File: config.mk
export PLATFORM = asap7
export DESIGN_NAME = hamming_dist_unit
export DESIGN_NICKNAME = d
export VERILOG_FILES = /design/src/rtl/hamming_dist_unit.sv
export SDC_FILE = /design/constraint.sdc
export NUM_CORES = 1
export LEC_CHECK = 0
export BUFFER_PORTS_ARGS = -buffer_cell BUFx4_ASAP7_75t_R
export CAP_MARGIN = 10
export CELL_PAD_IN_SITES_DETAIL_PLACEMENT = 1
export CELL_PAD_IN_SITES_GLOBAL_PLACEMENT = 1
export CORE_ASPECT_RATIO = 1.4
export CORE_MARGIN = 1
export CORE_UTILIZATION = 35
export CORNER = TC
export DETAILED_ROUTE_END_ITERATION = 10
export MAX_ROUTING_LAYER = M5
export PLACE_DENSITY_LB_ADDON = 0.2
export SETUP_SLACK_MARGIN = 15.0
export SYNTH_ARGS = -nofsm -noshare
export SYNTH_HDL_FRONTEND = slang
export SYNTH_SLANG_ARGS = --single-unit
File: constraint.sdc
# times in ps, capacitances in fF
create_clock -name clk -period 320 [get_ports clk]
set_input_delay 0 -clock clk [delete_from_list [all_inputs] [get_ports clk]]
set_output_delay 0 -clock clk [all_outputs]
set_load 5 [all_outputs]
File: src/rtl/hamming_dist_unit.sv
// Serial Hamming-distance counter for an XOR difference vector: one bit per clock,
// start/busy/done handshake, threshold match flag and a saturating running total.
module hamming_dist_unit #(
    parameter int unsigned N      = 16,
    parameter int unsigned CW     = 5,
    parameter int unsigned AW     = 8,
    parameter int unsigned THRESH = 4
) (
    input  logic          clk,
    input  logic          rst,
    input  logic          start,
    input  logic [N-1:0]  x,
    input  logic          clear_acc,
    output logic          busy,
    output logic          done,
    output logic [CW-1:0] count,
    output logic          match,
    output logic [AW-1:0] acc,
    output logic          acc_sat
);

    localparam int unsigned IW = (N > 1) ? $clog2(N) : 1;

    typedef enum logic [1:0] {IDLE, SHIFT, DONE} state_t;

    state_t          state, state_n;
    logic [N-1:0]    sreg, sreg_n;
    logic [CW-1:0]   cnt, cnt_n, cnt_add;
    logic [IW-1:0]   idx, idx_n;
    logic [CW-1:0]   count_n;
    logic            match_n;
    logic [AW-1:0]   acc_n, acc_base;
    logic            acc_sat_n;
    logic [AW:0]     acc_sum;
    logic            busy_n, done_n;

    // Next-state, datapath and registered-output decode
    always_comb begin
        state_n   = state;
        sreg_n    = sreg;
        cnt_n     = cnt;
        idx_n     = idx;
        count_n   = count;
        match_n   = match;
        acc_n     = acc;
        acc_sat_n = acc_sat;
        cnt_add   = cnt + CW'(sreg[0]);
        acc_base  = clear_acc ? '0 : acc;
        acc_sum   = (AW+1)'(acc_base) + (AW+1)'(count);

        if (clear_acc) begin
            acc_n     = '0;
            acc_sat_n = 1'b0;
        end

        case (state)
            IDLE: begin
                if (start) begin
                    sreg_n  = x;
                    cnt_n   = '0;
                    idx_n   = '0;
                    state_n = SHIFT;
                end
            end
            SHIFT: begin
                sreg_n = sreg >> 1;
                cnt_n  = cnt_add;
                idx_n  = idx + IW'(1);
                // Final bit is folded in on this edge, so publish the completed count now
                if (idx == IW'(N - 1)) begin
                    state_n = DONE;
                    count_n = cnt_add;
                    match_n = (cnt_add <= CW'(THRESH));
                end
            end
            DONE: begin
                // acc_base already reflects clear_acc, giving clear-then-add
                if (acc_sum[AW]) begin
                    acc_n     = '1;
                    acc_sat_n = 1'b1;
                end else begin
                    acc_n = acc_sum[AW-1:0];
                end
                if (start) begin
                    sreg_n  = x;
                    cnt_n   = '0;
                    idx_n   = '0;
                    state_n = SHIFT;
                end else begin
                    state_n = IDLE;
                end
            end
            default: state_n = IDLE;
        endcase

        busy_n = (state_n == SHIFT);
        done_n = (state_n == DONE);
    end

    // State and output registers
    always_ff @(posedge clk or posedge rst) begin
        if (rst) begin
            state   <= IDLE;
            sreg    <= '0;
            cnt     <= '0;
            idx     <= '0;
            busy    <= 1'b0;
            done    <= 1'b0;
            count   <= '0;
            match   <= 1'b0;
            acc     <= '0;
            acc_sat <= 1'b0;
        end else begin
            state   <= state_n;
            sreg    <= sreg_n;
            cnt     <= cnt_n;
            idx     <= idx_n;
            busy    <= busy_n;
            done    <= done_n;
            count   <= count_n;
            match   <= match_n;
            acc     <= acc_n;
            acc_sat <= acc_sat_n;
        end
    end

endmodule

### Word-level counts from Yosys, hierarchy flattened

Cells that the tools add are included.

| cells by class | value |
|---|---|
| $lt $le $gt $ge | 1 |
| reduce and logical (&&, ||, !) cells | 5 |
| add/sub/neg operators | 3 |
| muxes and demuxes | 16 |
| equal/unequal tests | 6 |

Operators with widths:

| operator | count |
|---|---|
| one-hot mux 16 bit (2 select lines) | 1 |
| two-way mux 8 bit | 3 |
| two-way mux 16 bit | 1 |
| one-hot mux 5 bit (2 select lines) | 1 |
| adder 8 x 5 -> 9 bit | 1 |
| one-hot mux 4 bit (2 select lines) | 1 |
| one-hot mux 2 bit (3 select lines) | 1 |
| adder 5 x 1 -> 5 bit | 1 |
| <= comparator 5 x 3 -> 1 bit (second input constant) | 1 |
| two-way mux 5 bit | 1 |
| adder 4 x 1 -> 4 bit (second input constant) | 1 |
| == test 2 x 1 -> 1 bit (second input constant) | 2 |
| == test 2 bit (second input constant) | 2 |
| == test 4 bit (second input constant) | 1 |
| two-way mux 1 bit | 4 |
| two-way mux 2 bit | 2 |
| two-way mux 4 bit | 1 |
| AND reduction 2 bit | 2 |
| zero test 2 bit | 1 |
| inequality test 2 x 1 -> 1 bit (second input constant) | 1 |
| nonzero test 2 bit | 1 |
| OR reduction 2 bit | 1 |

| word-level totals | value |
|---|---|
| flip-flop bits (word level) | 44 |
| word-level logic and storage cells | 41 |
| output and inout bits | 17 |
| input port bits | 20 |

### Logic depth before layout (Yosys ltp)

Gate-level depths: netlist (run 1).

| depth | value |
|---|---|
| depth in word-level cells | 4 |
| gate-level depth with buffers | 11 |
| gate-level depth less buffers | 9 |

### Worst setup path after synthesis (run 1)

OpenSTA, ideal clock, no wires.

| timing | value |
|---|---|
| kind | register to register |
| start point | register count[0] |
| end point | register acc[6] |
| library setup time | 8.1 ps |
| period minus slack after synthesis | 334.5 ps |
| setup slack | -14.5 ps |
| buffers on the path | 0 |
| required time | 311.9 ps |
| cell stages (with the launch flop) | 10 |
| arrival | 326.5 ps |
| path through | DFFASRHQNx1 OR3x1 INVx1 FAx1 OR2x2 MAJx2 OA21x2 MAJx2 OR4x1 AND3x1 |

| between the ends | value |
|---|---|
| cells in the longest elaborated chain, start to end | 3 |

RTL lines:

| what | line | source |
|---|---|---|
| from (decl) | 16 | `output logic [CW-1:0] count,` |
| from (signal assigned) | 120 | `count <= count_n;` |
| adder 8 x 5 -> 9 bit | 49 | `acc_sum = (AW+1)'(acc_base) + (AW+1)'(count);` |
| two-way mux 8 bit | 78 | `if (acc_sum[AW]) begin` |
| two-way mux 8 bit | 56 | `case (state)` |
| via acc_n[6] | 32 | `logic [AW-1:0] acc_n, acc_base;` |
| to (signal assigned) | 122 | `acc <= acc_n;` |
| to (decl) | 18 | `output logic [AW-1:0] acc,` |

The timed path passes the listed nets, and every way through them passes these cells.
A chain may end at the register's enable or synchronous reset.

### Worst setup path in the final report (run 1)

| timing | value |
|---|---|
| start point | register acc[0] |
| end point | register acc[6] |

| between the ends | value |
|---|---|
| cells in the longest elaborated chain, start to end | 4 |

RTL lines:

| what | line |
|---|---|
| two-way mux 8 bit | n/a |
| adder 8 x 5 -> 9 bit | 49 |
| two-way mux 8 bit | 78 |
| two-way mux 8 bit | 56 |
| via acc_n[6] | 32 |

The timed path passes the listed nets, and every way through them passes these cells.

==> results of run 1 <==
[Yosys cell counts (all sizes together)]
cell type	instances
FA	1
DFFASRHQN	42
OR3	10
OR4	7
AOI21	18
AO221	1
OA33	1
OR2	7
AO21	18
TIEHI	1
BUF	20
OR5	1
OAI21	9
NOR2	9
OA211	19
AO32	2
NAND2	21
XNOR2	6
AND3	5
AOI211	1
OAI22	3
INV	24
NOR3	1
XOR2	2
OA21	18
OA22	2
AND2	4
MAJ	3
[worst max-delay path by stage]
| stage | cells after the start | start | to |
|---|---|---|---|
| global placement | 9 | acc[0]$_DFF_PP0_ | acc[6]$_DFF_PP0_ |
| global route | 9 | acc[0]$_DFF_PP0_ | acc_sat$_DFF_PP0_ |
| detailed placement | 9 | count[0]$_DFFE_PP0P_ | acc[6]$_DFF_PP0_ |
| finish | 9 | acc[0]$_DFF_PP0_ | acc[6]$_DFF_PP0_ |
| CTS | 9 | count[0]$_DFFE_PP0P_ | acc_sat$_DFF_PP0_ |
| floorplan | 9 | count[0]$_DFFE_PP0P_ | acc[6]$_DFF_PP0_ |
[cell families (layout without fill, tap and decap cells)]
group	count (synthesis)	count (layout)	synth area share, %
AND/OR/NAND/NOR	65	65	16.04
adder cells (fa/ha/maj)	4	4	1.612
XOR/XNOR	8	8	3.539
flip-flops	42	42	42.94
buffers and inverters	44	112	8.179
AO/OA/AOI/OAI	92	92	27.57
other	1	42	0.1180
[through the flow]
stage / hold WS (ps) / instance area [µm²]
6_report: 2.770 / 47.88
5_1_grt: 1.621 / 47.88
4_1_cts: 2.276 / 47.56
3_5_place_dp: 36.39 / 45.04
3_3_place_gp: 36.48 / 45.04
2_1_floorplan: 7.144 / 38.87
[layer usage]
metal	track usage (%)	wire length, µm	up-vias
M5	1.943	21	0
M7	-	0	-
M3	15.79	444	95
M6	-	0	0
M1	-	-	1053
M2	12.25	270	1551
M4	1.934	43	25
[worst register-to-register path, delay by kind of cell, from the launching register on]
| kind | cells | stage delay, ps |
|---|---|---|
| adder cells (fa/ha/maj) | 2 | 64 |
| buffers and inverters | 1 | 16 |
| flip-flops | 1 | 64 |
| AND/OR/NAND/NOR | 3 | 93 |
| AO/OA/AOI/OAI | 3 | 87 |
[flip-flops by register name (all words and copies together) (netlist names)]
register	cells
count	5
done	1
match	1
acc	8
cnt	5
state	1
idx	4
sreg	16
acc_sat	1
[cell type report]
type / count / share of cell area (%)
Clock buffer: 8 / 2.010
Timing Repair Buffer: 80 / 15.47
Tap cell: 88 / 5.359
Inverter: 24 / 2.284
Tie cell: 42 / 3.837
Sequential cell: 42 / 33.25
Multi-Input combinational cell: 169 / 37.79
[power groups by stage]
stage          logic (W)  clock network [W]  registers [W]
3_5_place_dp    0.000421                  0       0.000286
5_1_grt         0.000449           0.000112       0.000286
4_1_cts         0.000426           0.000108       0.000282
6_report        0.000427           0.000104       0.000281
2_1_floorplan   0.000356                  0       0.000277
3_3_place_gp    0.000417                  0       0.000285
[timing repair]
action,in CTS,in global routing
hold endpoints to repair,61,0
setup endpoints to repair,22,7
hold buffers,20,0
pin swaps,5,8
gates resized for setup,1,2
setup buffers,1,3
==> impl_metrics.toml, run 1 <==
[run_status]
run_status = "complete, but fails checks"
failed_checks = "setup timing"

[final_layout]
insertedDiodeCount = 0
final.fill_count = 705
post_route_cells_drive_above_1_share_pct = 42.47
fin_nets = 385
synthToLayoutAreaGrowth_pct = 29.14
final-instance-count-excl-fill = 453
layout.cells.most_common_list = "DFFASRHQNx1 (42), TIEHIx1 (42), BUFx4 (41)"
register_area_um2 = 15.92
final_core_util_pct = 46.65
multi_input_area_um2 = 18.09

[power_and_ir_drop]
fin_total_pwr_w = 0.0008129
total_power_density_per_cell_area_mw_per_mm2 = 16980
pwr-share-seq_pct = 34.6
p_leak_nw = 37.10
p_clk_share_pct = 12.9
comb_power_share_pct = 52.6
internal_power_w = 0.0004962
power.net_switching_w = 0.0003166
max-vdd-ir-drop_v = 0.003848
power_switching_share_pct = 38.95

[min_path]
hold_start = "clear_acc"
min_delay_worst_endpoint = "acc[1]$_DFF_PP0_"
min_path_type = "in -> reg"
hold_depth = 4

[logic_synthesis]
synth_top_cells_by_area = "DFFASRHQNx1 (43%), OA211x2 (6.0%), AOI21x1 (5.7%)"
yosysTopAreaCellShare_pct = 42.94
post_synth.cell_area_avg_um2 = 0.1448
yosys_warnings = 1
synth_cell_types = 35
synth.largest_area_cell = "DFFASRHQNx1"
yosysSeqAreaShare_pct = 42.94
post_synth_inst_count = 256
postSynthRegisterBits = 42
post_synth_instance_area_um2 = 37.08

[setup_path]
crit_path_max_incr_delay_ps = 64
cp-start-kind = "flop"
regToRegEndpoint = "acc[6]$_DFF_PP0_"
cp_data_required_time_ps = 374
largest_fanout_on_the_critical_path = 4
path_delay_family = "simple AND/OR/NAND/NOR gates"
slowest_library_cell_on_the_worst_path = "DFFASRHQNx1"
crit_end_element = "flop"
r2r_cells = 9
reg2reg_setup_slack_ps = -6
criticalPathCategory = "reg -> reg"
worst_r2r_startpoint = "acc[0]$_DFF_PP0_"
crit_buf_inv = 1
critical_path_arrival_ps = 379
cp_cell_sequence = "OR3x1 -> INVx1 -> FAx1 -> AO21x1 -> AO221x2 -> OA21x2 -> MAJx2 -> OR4x1 -> AND3x1"

[global_route]
maximum_number_of_pins_on_one_net_before_global_route_repair = 43
gr-usage-all-layers_pct = 8.682
grt_first_pass_wirelength_um = 1279
number_of_global_route_vias_before_repair = 2695
grt.overflow.total = 0

[route]
drt-pass1-iter-count = 4
drtIter0Drc = 51
ant_nets = 0
drc_errors = 0
routedWlPerCell_um = 1.722
via_count = 2724
routed_via_density = 6.013
drt_wl_total_um = 780

[floorplanning]
ios = 37
die_w_um = 10.70
placementRows = 44
core_um2 = 102.6
starting_density_of_the_core_pct = 36.12
die_area_um2 = 151.7
vertical_die_dimension_um = 14.18

[timing]
fin_crit_ps = 325.7
setup_slack_ps = -5.654
worst_margin_slew_ps = 132.0
fin_clk_skew_ps = 3.148
rsz0062_at_grt = "yes"
setup_total_negative_slack_ps = -14.20
max_freq_ghz = 3.071
number_of_hold_violations_in_the_final_report = 0
setup_viol = 5
maxSlewHeadroom_pct = 58.73
maxSlewViolCount = 0
period_share_pct = 101.8

[clock_tree]
clock-sinks = 42
cts_inserted_buffers = 5
tritoncts_clock_tree = "done"
clk_pin_slew_ps = 24
clockBufferDepth = 2
worst_skew_pair.late_latency_ps = 56
clock_tree.root_cell = "BUFx4"
htreeDepth = 2

[placed_design]
gpl_congestion = 0.5579
placement.io_buffers = 36
pre_cts_ws_ps = -7.108
detailed_place_hpwl_um = 563
placed_cells_incl_taps = 421

[run]
maxCapViolations = 0
No activity file was read; power rests on OpenSTA's default activity.
==> run 2: changes to the inputs <==
--- a/config.mk
+++ b/config.mk
@@ -11,7 +11,7 @@
 export CELL_PAD_IN_SITES_GLOBAL_PLACEMENT = 1
 export CORE_ASPECT_RATIO = 1.4
 export CORE_MARGIN = 1
-export CORE_UTILIZATION = 35
+export CORE_UTILIZATION = 47
 export CORNER = TC
 export DETAILED_ROUTE_END_ITERATION = 10
 export MAX_ROUTING_LAYER = M5
==> constraint.sdc (replaced) <==
# times in ps, capacitances in fF
create_clock -name clk -period 340 [get_ports clk]
set_input_delay 0 -clock clk [delete_from_list [all_inputs] [get_ports clk]]
set_output_delay 0 -clock clk [all_outputs]
set_load 5 [all_outputs]
==> impl_metrics.toml, run 2 (same netlist as run 1, synthesis figures left out) <==
[run_status]
run_status = "finished, final reports clean"

[timing]
maxSlewHeadroom_pct = 58.24
maxSlewViolCount = 0
fin_clk_skew_ps = 6.258
setup_total_negative_slack_ps = 0
period_share_pct = 96.66
max_freq_ghz = 3.043
fin_crit_ps = 328.7
worst_margin_slew_ps = 133.6
number_of_hold_violations_in_the_final_report = 0
setup_viol = 0
rsz0062_at_grt = "yes"

[final_layout]
final.fill_count = 591
post_route_cells_drive_above_1_share_pct = 41.71
synthToLayoutAreaGrowth_pct = 26.50
reg_with_most_ffs = "sreg"
registers_with_the_highest_flip_flop_counts = "sreg (16), acc (8)"
fin_nets = 382
largest_reg_flops = 16
layout.cells.most_common_list = "DFFASRHQNx1 (42), TIEHIx1 (42), BUFx4 (36)"
insertedDiodeCount = 0
final-instance-count-excl-fill = 438

[power_and_ir_drop]
comb_power_share_pct = 52.5
p_clk_share_pct = 11.9
power.net_switching_w = 0.0003005
pwr-share-seq_pct = 35.7
total_power_density_per_cell_area_mw_per_mm2 = 15900
max-vdd-ir-drop_v = 0.004011
power_switching_share_pct = 40.29
p_leak_nw = 35.28
internal_power_w = 0.0004453

[placed_design]
gpl_congestion = 0.6196
detailed_place_hpwl_um = 561.3
placement.io_buffers = 36
placed_cells_incl_taps = 402

[floorplanning]
ios = 37
core_um2 = 76.46
starting_density_of_the_core_pct = 48.49
die_area_um2 = 118.9
placementRows = 38
die_w_um = 9.506
vertical_die_dimension_um = 12.51

[clock_tree]
clk_pin_slew_ps = 41
htreeDepth = 2
clockBufferDepth = 2
tritoncts_clock_tree = "done"
clock_tree.root_cell = "BUFx2"
worst_skew_pair.late_latency_ps = 56
clock-sinks = 42
cts_inserted_buffers = 5
cts_repair_resize_count = 0

[min_path]
min_path_type = "in -> reg"

[route]
drc_errors = 0
via_count = 2761
ant_nets = 0
routedWlPerCell_um = 1.792
drt-pass1-iter-count = 3
drtIter0Drc = 40
drt_wl_total_um = 785
routed_via_density = 6.304

[global_route]
grt.overflow.total = 0
gr-usage-all-layers_pct = 11.10
maximum_number_of_pins_on_one_net_before_global_route_repair = 43
number_of_global_route_vias_before_repair = 2712
grt_first_pass_wirelength_um = 1268

[setup_path]
crit_buf_inv = 1
cp-start-kind = "flop"
cp_cell_sequence = "OR3x1 -> INVx1 -> FAx1 -> AO21x1 -> AO221x2 -> OA21x2 -> MAJx2 -> OAI21x1 -> AND3x1"
criticalPathCategory = "reg -> reg"
critical_path_arrival_ps = 369
cp_data_required_time_ps = 380
crit_path_max_incr_delay_ps = 70
path_delay_family = "compound AO/OA/AOI/OAI gates"
largest_fanout_on_the_critical_path = 4
crit_end_element = "flop"
slowest_library_cell_on_the_worst_path = "DFFASRHQNx1"

[run]
maxCapViolations = 0
[run 2: worst register-to-register path: cells and delay by family, from the launching register on]
kind	cells	stage delay [ps]
AO/OA/AOI/OAI	4	101
buffers and inverters	1	15
flip-flops	1	70
AND/OR/NAND/NOR	2	63
adder cells (fa/ha/maj)	2	64
[run 2: cell type report]
type	instances	area [µm²]	area share, %
tie	42	1.837	3.917
timing repair buffer	77	6.940	14.80
multi-input combinational	169	18.08	38.55
inverter	24	1.094	2.331
clock buffer	8	0.8165	1.741
sequential	42	15.92	33.94
tap	76	2.216	4.725
[run 2: power by group through the flow]
| stage | clock (W) | combinational, W | sequential [W] |
|---|---|---|---|
| after global routing | 0.0000938 | 0.000409 | 0.000270 |
| after global placement | 0 | 0.000381 | 0.000270 |
| final | 0.0000884 | 0.000391 | 0.000266 |
| after floorplan | 0 | 0.000335 | 0.000261 |
| after CTS | 0.0000895 | 0.000392 | 0.000266 |
| after detailed placement | 0 | 0.000386 | 0.000271 |
[run 2: final timing paths]
check	from	endpoint	slack, ps	depth (start not counted)
hold reg to reg	sreg[12]$_DFFE_PP0P_	sreg[12]$_DFFE_PP0P_	55	1
max in group asynchronous	rst	sreg[3]$_DFFE_PP0P_	280	5
hold / removal	x[11]	sreg[11]$_DFFE_PP0P_	3	5
setup / recovery	acc[0]$_DFF_PP0_	acc[6]$_DFF_PP0_	11	9
min in group asynchronous	rst	acc[5]$_DFF_PP0_	20	5
setup reg to reg	acc[0]$_DFF_PP0_	acc[6]$_DFF_PP0_	11	9
[run 2: timing repair]
action | CTS | global route
endpoints found under the setup margin | 6 | 6
pin swaps | 4 | 2
hold endpoints to repair | 62 | 4
hold buffers | 23 | 3
setup buffers | 2 | 0
[run 2: metal layers]
metal	global-route usage (%)	wire, µm
M4	2.094	45
M7	-	0
M6	-	0
M3	19.66	440
M5	3.208	32
M2	16.11	266
[run 2: per-stage QoR]
stage	hold WS, ps	total power [W]	cell area [µm²]	util [%]	setup WS [ps]
after floorplan	7.144	0.0005956	38.87	-	6.925
after global placement	36.60	0.0006509	44.02	57.57	15.80
after detailed placement	37.86	0.0006571	44.02	57.57	5.188
after CTS	0.03372	0.0007476	46.69	61.06	13.37
after global routing	0.1375	0.0007735	46.90	61.35	0.09320
final	3.061	0.0007459	46.90	61.35	11.35
